`config.mk`:
```
export PLATFORM = ihp-sg13g2
export DESIGN_NAME = game_countdown
export DESIGN_NICKNAME = d
export VERILOG_FILES = /design/src/rtl/game_pkg.sv /design/src/rtl/bin2bcd99.sv /design/src/rtl/game_countdown.sv
export SDC_FILE = /design/constraint.sdc
export NUM_CORES = 1
export LEC_CHECK = 0
export BUFFER_PORTS_ARGS = -buffer_cell sg13g2_buf_2
export CORE_MARGIN = 25
export CORE_UTILIZATION = 50
export DETAILED_ROUTE_END_ITERATION = 6
export HOLD_SLACK_MARGIN = 0.03
export PLACE_DENSITY = 0.7
export SETUP_SLACK_MARGIN = 0.5
export SLEW_MARGIN = 25
export SYNTH_ARGS = -nofsm -noshare
export SYNTH_HDL_FRONTEND = slang
export SYNTH_HIERARCHICAL = 1
export SYNTH_SLANG_ARGS = --single-unit
```
`constraint.sdc`:
```
create_clock -name clk -period 3.1 [get_ports clk]
set_clock_uncertainty 0.2 [all_clocks]
set_input_delay 0.465 -clock clk [delete_from_list [all_inputs] [get_ports clk]]
set_output_delay 0.465 -clock clk [all_outputs]
set_load 0.05 [all_outputs]
```
`src/rtl/game_pkg.sv`:
```
// Shared definitions for the game timing blocks: round-timer states and
// the constants common to the tick generator and the countdown.
package game_pkg;

  typedef enum logic [1:0] {
    IDLE  = 2'd0,
    RUN   = 2'd1,
    PAUSE = 2'd2,
    DONE  = 2'd3
  } state_t;

  localparam int unsigned MAX_SEC     = 99;
  localparam int unsigned TICK_PERIOD = 100_000_000;

endpackage

```
`src/rtl/bin2bcd99.sv`:
```
// Combinational 0..99 binary to two BCD digits; inputs above 99 show 99.
module bin2bcd99
  import game_pkg::*;
(
  input  logic [6:0] bin,
  output logic [3:0] tens,
  output logic [3:0] ones
);

  logic [6:0] val;
  logic [6:0] q;
  logic [6:0] r;

  always_comb begin
    val  = (bin > 7'(MAX_SEC)) ? 7'(MAX_SEC) : bin;
    q    = val / 7'd10;
    r    = val % 7'd10;
    tens = q[3:0];
    ones = r[3:0];
  end

endmodule

```
`src/rtl/game_countdown.sv`:
```
// Round countdown timer: consumes the 1 s tick, supports pause, restart and
// saturating bonuses, and drives registered BCD digits plus status flags.
module game_countdown
  import game_pkg::*;
#(
  parameter int unsigned START_SEC = 60,
  parameter int unsigned BONUS_SEC = 5,
  parameter int unsigned WARN_SEC  = 10
) (
  input  logic       clk,
  input  logic       rst,
  input  logic       tick_1s,
  input  logic       start,
  input  logic       pause,
  input  logic       bonus,
  output logic [3:0] sec_tens,
  output logic [3:0] sec_ones,
  output logic       running,
  output logic       paused,
  output logic       warn,
  output logic       done,
  output logic       timeout
);

  state_t     state_q, state_d;
  logic [6:0] rem_q, rem_d;
  logic [7:0] bonus_sum;
  logic [7:0] tick_bonus_sum;
  logic [6:0] rem_bonus;
  logic [6:0] rem_tick_bonus;
  logic [3:0] tens_d, ones_d;
  logic       warn_q, timeout_q;

  // Both sums are at most 198, so 8 bits never wrap before saturation.
  always_comb begin
    bonus_sum      = {1'b0, rem_q} + 8'(BONUS_SEC);
    tick_bonus_sum = bonus_sum - 8'd1;
    rem_bonus      = (bonus_sum > 8'(MAX_SEC)) ? 7'(MAX_SEC) : bonus_sum[6:0];
    rem_tick_bonus = (tick_bonus_sum > 8'(MAX_SEC)) ? 7'(MAX_SEC) : tick_bonus_sum[6:0];
  end

  always_comb begin
    state_d = state_q;
    rem_d   = rem_q;
    unique case (state_q)
      IDLE: begin
        rem_d = '0;
        if (start) begin
          state_d = RUN;
          rem_d   = 7'(START_SEC);
        end
      end
      RUN: begin
        if (start) begin
          rem_d = 7'(START_SEC);
        end else if (pause) begin
          // Pause wins over a coincident tick; a bonus still counts.
          state_d = PAUSE;
          if (bonus) rem_d = rem_bonus;
        end else if (tick_1s && bonus) begin
          rem_d = rem_tick_bonus;
        end else if (tick_1s) begin
          if (rem_q > 7'd1) begin
            rem_d = rem_q - 7'd1;
          end else begin
            rem_d   = '0;
            state_d = DONE;
          end
        end else if (bonus) begin
          rem_d = rem_bonus;
        end
      end
      PAUSE: begin
        if (start) begin
          state_d = RUN;
          rem_d   = 7'(START_SEC);
        end else begin
          if (!pause) state_d = RUN;
          if (bonus)  rem_d   = rem_bonus;
        end
      end
      DONE: begin
        rem_d = '0;
        if (start) begin
          state_d = RUN;
          rem_d   = 7'(START_SEC);
        end
      end
      default: begin
        state_d = IDLE;
        rem_d   = '0;
      end
    endcase
  end

  bin2bcd99 u_bcd (
    .bin  (rem_d),
    .tens (tens_d),
    .ones (ones_d)
  );

  always_ff @(posedge clk) begin
    if (rst) begin
      state_q   <= IDLE;
      rem_q     <= '0;
      sec_tens  <= '0;
      sec_ones  <= '0;
      warn_q    <= 1'b0;
      timeout_q <= 1'b0;
    end else begin
      state_q   <= state_d;
      rem_q     <= rem_d;
      sec_tens  <= tens_d;
      sec_ones  <= ones_d;
      warn_q    <= ((state_d == RUN) || (state_d == PAUSE)) && (rem_d <= 7'(WARN_SEC));
      timeout_q <= (state_d == DONE) && (state_q != DONE);
    end
  end

  assign running = (state_q == RUN);
  assign paused  = (state_q == PAUSE);
  assign done    = (state_q == DONE);
  assign warn    = warn_q;
  assign timeout = timeout_q;

endmodule

```
==> results of run 1 <==
-- path summary, 6_finish.rpt --
path	slack [ps]	to	depth (start not counted)	from
min	140	state_q[1]$_SDFF_PP0_	2	state_q[0]$_SDFF_PP0_
max reg2reg	760	sec_ones[2]$_SDFF_PP0_	13	rem_q[1]$_SDFF_PP0_
max	760	sec_ones[2]$_SDFF_PP0_	13	rem_q[1]$_SDFF_PP0_
min reg2reg	140	state_q[1]$_SDFF_PP0_	2	state_q[0]$_SDFF_PP0_
-- sequential cells by signal (all words and copies together) (netlist names) --
| name | flops |
|---|---|
| warn | 1 |
| timeout | 1 |
| state_q | 2 |
| sec_tens | 4 |
| sec_ones | 4 |
| rem_q | 7 |
-- per-layer routing --
metal / track usage [%] / up-vias
Metal2: 12.71 / 863
Metal1: - / 1031
Metal4: 0 / 0
Metal5: 0 / -
Metal3: 8.840 / 45
-- cell families after synthesis --
kind of cell | Yosys count | synth area share [%]
other cells | 1 | 0.2089
xor+xnor | 3 | 1.253
simple gates | 131 | 34.26
compound gates | 75 | 22.30
buf+inv | 41 | 12.59
flops | 19 | 26.79
mux | 5 | 2.611
-- power by group --
group / switching (W) / internal [W]
sequential: 0.00000639 / 0.000345
combinational: 0.0000838 / 0.0000498
clock: 0.0000565 / 0.0000602
total: 0.000147 / 0.000455
-- Yosys cell counts --
cell type         n  share of area (%)
sg13g2_buf_16     1                1.3
sg13g2_and4_1     2               0.84
sg13g2_dfrbpq_1  19                 27
sg13g2_tiehi      1               0.21
sg13g2_nand2b_1   9                2.3
sg13g2_nand2_1   22                4.6
sg13g2_nor2b_1   18                4.7
sg13g2_nor4_1     7                2.2
sg13g2_buf_8      7                4.8
sg13g2_a21oi_1   31                8.1
sg13g2_nand2_2    1               0.31
sg13g2_nor3_2     3                1.4
sg13g2_nor2_1    27                5.6
sg13g2_xor2_1     1               0.42
sg13g2_a22oi_1    2               0.62
sg13g2_inv_1     17                2.7
sg13g2_o21ai_1   23                6.0
sg13g2_nand2b_2   1               0.42
sg13g2_a221oi_1  10                4.2
sg13g2_and3_1     1               0.37
sg13g2_a21o_1     7                2.6
sg13g2_nor4_2     1               0.63
sg13g2_nand4_1    2               0.63
sg13g2_nand3b_1   2               0.73
sg13g2_a21oi_2    2               0.84
sg13g2_and2_1     3               0.78
sg13g2_buf_1      6                1.3
sg13g2_mux2_1     5                2.6
sg13g2_nor3_1    11                2.9
sg13g2_xnor2_1    2               0.84
sg13g2_buf_2     10                2.6
sg13g2_or2_1      9                2.3
sg13g2_nand3_1    9                2.3
sg13g2_or3_1      3                1.1
-- layout make-up --
type / instances / area (µm²)
clock buffers: 5 / 72.58
inverters: 17 / 92.53
fillers: 405 / 2856
clock inverters: 1 / 5.443
multi-input cells: 214 / 2099
flip-flops and latches: 19 / 930.8
repair buffers: 45 / 359.3
tie cells: 19 / 137.9
-- worst max-delay path, cell delays in order, from the launching register on --
cell,delay (ps)
sg13g2_dfrbpq_1,200
sg13g2_buf_1,150
sg13g2_nor4_1,270
sg13g2_xor2_1,120
sg13g2_a22oi_1,120
sg13g2_nor2_1,60
sg13g2_a21oi_1,120
sg13g2_nand2_1,110
sg13g2_buf_1,160
sg13g2_buf_1,170
sg13g2_nor4_1,180
sg13g2_nor3_1,60
sg13g2_a221oi_1,150
sg13g2_nor2b_1,140
-- per-stage QoR --
| stage | instances | hold WS, ps | instance area (µm²) | util (%) |
|---|---|---|---|---|
| 2_1_floorplan | 293 | 102.7 | 3605 | - |
| 3_3_place_gp | 314 | 132.9 | 3620 | 55.23 |
| 3_5_place_dp | 314 | 131.7 | 3620 | 55.23 |
| 4_1_cts | 320 | 145.1 | 3698 | 56.42 |
| 5_1_grt | 320 | 170.7 | 3698 | 56.42 |
| 6_report | 320 | 143.5 | 3698 | 56.42 |
==> results.py, run 1 <==
metrics = {
    "outcome": {
        "run_status": "finished clean",
    },
    "floorplan": {
        "tap-cell-count": 0,
        "die_h_um": 133.4,
        "pin_count": 19,
        "die_area_um2": 17780,
        "core_area_um2": 6554,
        "die-width_um": 133.4,
        "core.rowCount": 21,
        "initial_core_util_pct": 53.02,
    },
    "route": {
        "drcViolationCount": 0,
        "ant_nets": 0,
        "routedWlPerCell_um": 20.76,
        "drt-vias-per-instance": 6.059,
        "route.final.wire_length_um": 6642,
        "drtPass1Iterations": 4,
        "metal3_wirelength_um": 3129,
        "num_vias": 1939,
        "drt-metal2-wl_um": 3342,
        "metal4RoutedLength_um": 170,
        "drt_first_iter_violations": 148,
        "maxUsedRoutingLayer": "Metal4",
    },
    "worst_setup_path": {
        "crit_path_max_fanout": 8,
        "endpoint_kind": "register",
        "critical_path_launch_point_type": "register",
        "cp.required_ps": 2960,
        "worst-endpoint-arrival_ps": 2190,
        "critPathKind": "register to register",
    },
    "clock_tree": {
        "cts_made_buffers": 5,
        "clkLatencyLatePin_ps": 190,
        "cts_hold_repair.buffers": 0,
        "htree_num_levels": 2,
        "tritoncts_num_sinks": 19,
        "cts_tree": "done",
        "ctsResizeCount": 0,
        "cts_setup_buffers": 0,
        "root_buffer": "sg13g2_buf_4",
        "clk_transition_reported_paths_ps": 40,
        "number_of_buffers_on_the_longest_clock_path": 2,
    },
    "sta": {
        "slew-limit-headroom_pct": 87.50,
        "number_of_failing_hold_endpoints_at_the_final_stage": 0,
        "finalWorstPathRequiredPeriod_ps": 2339,
        "final.setup.worst_slack_ps": 761.5,
        "fmaxAchievable_ghz": 0.4276,
        "period_utilisation_layout_pct": 75.44,
        "fanout_violations": 0,
        "rsz_0062_raised_after_global_routing": "no",
        "finalMaxSlewViolations": 0,
        "fin_tns_setup_ps": 0,
        "timing.final.setup_violations": 0,
        "timing_worst_slew_pin_value_ps": 313.4,
    },
    "synthesis": {
        "post_synth_num_cell_types": 34,
        "ys_warn_count": 4,
        "syn-cell-area_um2": 3475,
        "yosysSeqAreaShare_pct": 26.79,
        "syn_inst": 275,
        "ys_ff_latch": 19,
        "post_synth.cell_area_avg_um2": 12.63,
    },
    "pwr": {
        "power.ir.vdd_worst_mv": 1.580,
        "power_after_layout_w": 0.0006020,
        "power_leakage_nw": 187.5,
        "power.density_cell_area_nw_per_um2": 162.8,
    },
    "placed_design": {
        "finalWeightedCongestion": 0.5086,
        "io_buffers": 18,
        "dp_hpwl_um": 5263,
        "post-place-ws_ps": 624.3,
    },
    "global_routing": {
        "grt_pass1_vias": 1918,
        "grt_pass1_wl_um": 10990,
        "antenna_violations_before_repair": 0,
        "overflow": 0,
        "grt_util_all_layers_pct": 5.282,
        "grt_max_degree": 9,
    },
    "layout": {
        "final_common_cell": "sg13g2_a21oi_1",
        "layout-drive-gt1-share_pct": 9.688,
        "insertedDiodeCount": 0,
        "final_net_count": 327,
        "syn2layout_area_growth_pct": 6.423,
        "final_cell_mix": "sg13g2_a21oi_1 (31), sg13g2_nor2_1 (27), sg13g2_buf_1 (27), sg13g2_o21ai_1 (23), sg13g2_nand2_1 (22)",
    },
    "flow_run": {
        "cap_violations": 0,
    },
    "worst_hold_path": {
        "timing.hold.worst.class": "register to register",
    },
}
No activity file was read; power rests on OpenSTA's default activity.
==> run 2: changes to the inputs <==
PLACE_DENSITY = 0.73   (was 0.7)
clock period = 2.14 ns   (was 3.1 ns; I/O delays follow)
==> results.py, run 2 (same netlist as run 1, synthesis figures left out) <==
metrics = {
    "route": {
        "drt-metal2-wl_um": 3794,
        "metal3_wirelength_um": 3508,
        "routedWlPerCell_um": 21.09,
        "metal4RoutedLength_um": 571,
        "drt-vias-per-instance": 6.037,
        "drtPass1Iterations": 4,
        "num_vias": 2258,
        "ant_nets": 0,
        "route.final.wire_length_um": 7889,
        "drcViolationCount": 0,
        "drt_first_iter_violations": 223,
    },
    "pwr": {
        "internal_power_w": 0.0006945,
        "power.ir.vdd_worst_mv": 2.106,
        "power.clock.fraction_pct": 18.6,
        "power_after_layout_w": 0.0009358,
        "power_leakage_nw": 154.0,
        "seq_power_share_pct": 54.6,
        "comb_power_share_pct": 26.8,
        "total_switching_power_w": 0.0002412,
        "swShare_pct": 25.77,
        "power.density_cell_area_nw_per_um2": 210.4,
    },
    "layout": {
        "reg_top3": "rem_q: 7 flops, sec_ones: 4 flops, sec_tens: 4 flops",
        "layout.core_utilization_pct": 67.88,
        "final_net_count": 381,
        "top_register": "rem_q",
        "layout-drive-gt1-share_pct": 26.74,
        "final_cell_mix": "sg13g2_buf_1 (58), sg13g2_buf_2 (30), sg13g2_a21oi_1 (25), sg13g2_o21ai_1 (23), sg13g2_nor2_1 (22)",
        "final_common_cell": "sg13g2_buf_1",
        "syn2layout_area_growth_pct": 28.04,
        "insertedDiodeCount": 0,
        "largest_register_ff_count": 7,
    },
    "worst_setup_path": {
        "crit_path_max_fanout": 7,
        "critPathKind": "register to register",
        "cp.required_ps": 2000,
        "endpoint_kind": "register",
        "worst-endpoint-arrival_ps": 1840,
        "critical_path_launch_point_type": "register",
    },
    "floorplan": {
        "die_area_um2": 17780,
        "core_area_um2": 6554,
        "core.rowCount": 21,
        "initial_core_util_pct": 53.02,
        "tap-cell-count": 0,
        "die-width_um": 133.4,
        "pin_count": 19,
        "die_h_um": 133.4,
    },
    "sta": {
        "rsz_0062_raised_after_global_routing": "yes",
        "fin_tns_setup_ps": 0,
        "period_utilisation_layout_pct": 92.54,
        "number_of_failing_hold_endpoints_at_the_final_stage": 0,
        "finalWorstPathRequiredPeriod_ps": 1980,
        "slew-limit-headroom_pct": 88.32,
        "finalMaxSlewViolations": 0,
        "timing.final.setup_violations": 0,
        "fmaxAchievable_ghz": 0.5049,
        "timing_worst_slew_pin_value_ps": 292.9,
        "fanout_violations": 0,
    },
    "outcome": {
        "run_status": "finished clean",
    },
    "clock_tree": {
        "cts_hold_repair.buffers": 0,
        "clkLatencyLatePin_ps": 190,
        "htree_num_levels": 2,
        "root_buffer": "sg13g2_buf_4",
        "cts_made_buffers": 5,
        "tritoncts_num_sinks": 19,
        "number_of_buffers_on_the_longest_clock_path": 2,
        "cts_tree": "done",
        "clk_transition_reported_paths_ps": 50,
    },
    "worst_hold_path": {
        "timing.hold.worst.class": "input pin to register",
    },
    "placed_design": {
        "io_buffers": 18,
        "finalWeightedCongestion": 0.5100,
        "dp_hpwl_um": 5267,
    },
    "global_routing": {
        "overflow": 0,
        "grt_pass1_wl_um": 11920,
        "grt_max_degree": 9,
        "antenna_violations_before_repair": 0,
        "grt_util_all_layers_pct": 5.662,
        "grt_pass1_vias": 2080,
    },
    "flow_run": {
        "cap_violations": 0,
    },
}
-- run 2: cell count changes in the layout (fill, tap and decap cells not counted), moves of 6 or more --
cell	previous run	this run
sg13g2_buf_1	27	58
sg13g2_buf_2	18	30
sg13g2_inv_1	18	10
sg13g2_dfrbpq_1	19	12
sg13g2_dfrbpq_2	0	7
sg13g2_nand2_1	22	15
sg13g2_nand2_2	1	8
sg13g2_a21oi_1	31	25
sg13g2_a21oi_2	2	8
sg13g2_buf_4	5	11
-- run 2: path summary, 6_finish.rpt --
| kind | startpoint | endpoint | slack (ps) | cells past startpoint |
|---|---|---|---|---|
| hold / removal | rst | state_q[0]$_SDFF_PP0_ | 80 | 2 |
| hold reg to reg | state_q[0]$_SDFF_PP0_ | state_q[1]$_SDFF_PP0_ | 150 | 2 |
| setup / recovery | rem_q[0]$_SDFF_PP0_ | sec_ones[2]$_SDFF_PP0_ | 160 | 13 |
| setup reg to reg | rem_q[0]$_SDFF_PP0_ | sec_ones[2]$_SDFF_PP0_ | 160 | 13 |
-- run 2: routing by layer --
metal | vias to the layer above | global-route usage [%] | part of all wire [%]
Metal3 | 109 | 9.320 | 44
Metal2 | 1005 | 13.83 | 48
Metal1 | 1139 | - | -
Metal5 | - | 0 | 0.16
Metal4 | 5 | 0 | 7.2
-- run 2: per-stage QoR --
step           cells  hold WS (ps)  setup slack, ps  cell area, µm²
6_report         374         81.23            159.6            4449
5_1_grt          374         75.86            6.868            4449
4_1_cts          354         76.79            258.0            4175
3_5_place_dp     329         139.2            30.12            3834
3_3_place_gp     329         138.9            34.42            3834
2_1_floorplan    293         112.2            301.3            3738
-- run 2: power groups by stage --
stage / registers (W) / clock network [W] / logic, W
floorplan: 0.000527 / 0 / 0.000161
global placement: 0.000514 / 0 / 0.000207
detailed placement: 0.000514 / 0 / 0.000207
CTS: 0.000511 / 0.000178 / 0.000224
global route: 0.000512 / 0.000188 / 0.000272
finish: 0.000511 / 0.000174 / 0.000251
-- run 2: final cells by class --
| cell class | count | area, µm² |
|---|---|---|
| Fill cell | 354 | 2105 |
| Inverter | 17 | 121.6 |
| Clock buffer | 5 | 72.58 |
| Multi-Input combinational cell | 214 | 2270 |
| Tie cell | 19 | 137.9 |
| Clock inverter | 1 | 5.443 |
| Timing Repair Buffer | 99 | 898.1 |
| Sequential cell | 19 | 943.5 |
-- run 2: what timing repair did --
action | CTS | global route
resized for setup | 30 | 29
pin swaps | 10 | 20
endpoints found under the setup margin | 9 | 10
setup buffers | 19 | 20
-- run 2: critical path: stages, from the launching register on --
cell	delay [ps]
sg13g2_dfrbpq_2	220
sg13g2_buf_1	80
sg13g2_nor4_2	160
sg13g2_buf_1	110
sg13g2_xor2_1	70
sg13g2_a22oi_1	140
sg13g2_nor2_2	60
sg13g2_a21oi_2	90
sg13g2_nand2_2	110
sg13g2_buf_8	110
sg13g2_nor4_1	150
sg13g2_nor3_1	60
sg13g2_a221oi_1	140
sg13g2_nor2b_1	130
==> run 3: changes to the inputs <==
ABC_AREA = 1   (was unset)
PLACE_DENSITY = 0.71   (was 0.73)
clock period = 1.9 ns   (was 2.14 ns; I/O delays follow)
==> results.py, run 3 <==
metrics = {
    "layout": {
        "post-route-cell-area_um2": 4284,
        "insertedDiodeCount": 0,
        "top_register": "rem_q",
        "syn2layout_area_growth_pct": 46.19,
        "layout.core_utilization_pct": 78.65,
        "layout.filler_cells": 265,
        "layout-drive-gt1-share_pct": 31.17,
        "final_common_cell": "sg13g2_buf_1",
        "final_cell_mix": "sg13g2_buf_1 (105), sg13g2_nand2_2 (36), sg13g2_nand2_1 (32), sg13g2_inv_1 (24), sg13g2_buf_2 (24)",
        "final_net_count": 407,
        "reg_top3": "rem_q: 7 flops, sec_ones: 4 flops, sec_tens: 4 flops",
        "layoutNonFillerInstCount": 401,
        "largest_register_ff_count": 7,
    },
    "global_routing": {
        "antenna_violations_before_repair": 0,
        "grt_pass1_wl_um": 10530,
        "grt_util_all_layers_pct": 5.752,
        "overflow": 0,
        "grt_max_degree": 9,
        "grt_pass1_vias": 1908,
    },
    "synthesis": {
        "ys_warn_count": 4,
        "post_synth_xor_area_fraction_pct": 0.4954,
        "syn-cell-area_um2": 2930,
        "ys_dominant_reg_cell": "sg13g2_dfrbpq_1",
        "yosysSeqAreaShare_pct": 31.76,
        "post_synth.cell_area_avg_um2": 11.77,
        "synth_area_leaders": "sg13g2_dfrbpq_1 (32%), sg13g2_nand2_1 (12%), sg13g2_nand2_2 (7.4%)",
        "syn_inst": 249,
        "synth_simple_gate_area_share_pct": 44.89,
        "synthMuxAreaShare_pct": 0,
        "synth_comb_area_leader": "simple AND/OR/NAND/NOR gates",
        "ys_ff_latch": 19,
        "synth.top_cell.area_share_pct": 31.76,
        "synth_commonest_cells": "sg13g2_nand2_1 (48), sg13g2_inv_1 (30), sg13g2_nor2_1 (21), sg13g2_nand2_2 (20)",
        "post-synth-top-count-cell": "sg13g2_nand2_1",
        "synth_compound_area_share_pct": 12.07,
        "synth_area_leader_cell": "sg13g2_dfrbpq_1",
        "post_synth_num_cell_types": 32,
    },
    "route": {
        "metal3_wirelength_um": 2514,
        "metal4RoutedLength_um": 296,
        "routedWlPerCell_um": 16.45,
        "route.final.wire_length_um": 6595,
        "num_vias": 1981,
        "drcViolationCount": 0,
        "drtPass1Iterations": 4,
        "drt-vias-per-instance": 4.940,
        "ant_nets": 0,
        "drt_first_iter_violations": 135,
        "maxUsedRoutingLayer": "Metal4",
        "drt-metal2-wl_um": 3784,
    },
    "sta": {
        "finalWorstPathRequiredPeriod_ps": 2223,
        "number_of_failing_hold_endpoints_at_the_final_stage": 0,
        "period_utilisation_layout_pct": 117.0,
        "holdWs_ps": 40.42,
        "timing.final.setup_violations": 5,
        "fin_tns_setup_ps": -1314,
        "finalMaxSlewViolations": 0,
        "fmaxAchievable_ghz": 0.4499,
        "final.setup.worst_slack_ps": -322.6,
        "slew-limit-headroom_pct": 91.73,
        "timing_worst_slew_pin_value_ps": 207.3,
        "fanout_violations": 0,
        "rsz_0062_raised_after_global_routing": "yes",
    },
    "floorplan": {
        "core.rowCount": 19,
        "pin_count": 19,
        "die_area_um2": 16020,
        "core_area_um2": 5447,
        "tap-cell-count": 0,
        "die-width_um": 126.6,
        "die_h_um": 126.6,
        "initial_core_util_pct": 53.80,
    },
    "placed_design": {
        "finalWeightedCongestion": 0.5367,
        "placedCellCount": 374,
        "dpl-instance-area_um2": 3894,
        "dp_hpwl_um": 5075,
        "io_buffers": 18,
    },
    "worst_hold_path": {
        "timing.hold.worst.class": "input pin to register",
    },
    "pwr": {
        "power.ir.vdd_worst_mv": 4.088,
        "power_leakage_nw": 97.57,
        "power.density_cell_area_nw_per_um2": 256.7,
    },
    "clock_tree": {
        "number_of_buffers_on_the_longest_clock_path": 2,
        "clkLatencyLatePin_ps": 190,
        "tritoncts_num_sinks": 19,
        "cts_made_buffers": 5,
        "clk_transition_reported_paths_ps": 40,
        "root_buffer": "sg13g2_buf_4",
        "cts_tree": "done",
        "htree_num_levels": 2,
    },
    "worst_setup_path": {
        "endpoint_kind": "register",
        "worst-endpoint-arrival_ps": 2090,
        "cp.required_ps": 1760,
        "critPathKind": "register to register",
        "crit_path_max_fanout": 4,
        "critical_path_launch_point_type": "register",
    },
    "outcome": {
        "run_status": "finished, violations left",
        "violations": "setup timing",
    },
    "flow_run": {
        "cap_violations": 0,
    },
}
[run 3: cell count changes after synthesis, sizes merged, moves of 7 or more]
cell,previous run,this run
inv,17,38
a21oi,33,17
nand2,23,68
nor3,14,5
nor4,8,1
buf,24,4
a221oi,10,0
nand3,9,19
or2,9,2
[run 3: layout make-up]
class                   count  area, µm²  share of cell area (%)
repair buffers            131       1043                   24.35
inverters                  38      248.6                   5.803
clock inverters             1      5.443                  0.1271
tie cells                  19      137.9                   3.219
multi-input cells         187       1823                   42.57
flip-flops and latches     19      945.3                   22.07
clock buffers               6      79.83                   1.864
[run 3: metal layers]
metal	up-vias	GRT usage [%]
Metal5	-	0
Metal4	0	0
Metal3	54	8.124
Metal2	837	15.80
Metal1	1090	-
[run 3: metrics by stage]
| stage | power, W | worst slack, ps |
|---|---|---|
| after global placement | 0.0008662 | -340.0 |
| after detailed placement | 0.0008698 | -340.1 |
| after floorplan | 0.0007789 | -112.5 |
| final | 0.001100 | -322.6 |
| after CTS | 0.001081 | -258.7 |
| after global routing | 0.001153 | -505.1 |
[run 3: timing repair]
action / in CTS / in global routing
setup buffers: 11 / 9
endpoints found under the hold margin: 0 / 0
resized for setup: 19 / 24
pin swaps: 18 / 29
endpoints found under the setup margin: 9 / 14
hold buffers: 0 / 0
[run 3: power by group]
group / switching, W / internal, W
sequential: 0.0000113 / 0.000576
clock: 0.0000933 / 0.000104
combinational: 0.000178 / 0.000137
[run 3: cell families (layout without fill, tap and decap cells)]
group / after synthesis / in the layout
AOI/OAI and AO/OA: 37 / 37
xor gates and xnor gates: 1 / 1
buffers and inverters: 42 / 176
DFF: 19 / 19
other: 1 / 19
and+or+nand+nor: 149 / 149
[run 3: worst paths after layout]
kind	start	endpoint	slack, ps	cells past startpoint
max	rem_q[1]$_SDFF_PP0_	sec_ones[1]$_SDFF_PP0_	-320	22
min	rst	state_q[1]$_SDFF_PP0_	40	2
max reg2reg	rem_q[1]$_SDFF_PP0_	sec_ones[1]$_SDFF_PP0_	-320	22
min reg2reg	state_q[1]$_SDFF_PP0_	timeout$_SDFF_PP0_	260	4
[run 3: critical path, stage by stage (launching register included)]
cell             delay [ps]
sg13g2_dfrbpq_2         210
sg13g2_nand2_2           90
sg13g2_nand2_2           80
sg13g2_buf_1             80
sg13g2_inv_1             30
sg13g2_nand2_1           40
sg13g2_nand4_1          110
sg13g2_o21ai_1           90
sg13g2_nand2_2           90
sg13g2_nand2_2           60
sg13g2_buf_2             80
sg13g2_buf_8             70
sg13g2_nand2_2           70
sg13g2_inv_1             60
sg13g2_nand2_2           60
sg13g2_nand2_2           40
sg13g2_inv_2             30
sg13g2_nor2_2            50
sg13g2_nand2b_1         110
sg13g2_nand3_1          110
sg13g2_nand3_1          110
sg13g2_o21ai_1          110
sg13g2_nor2b_2          110
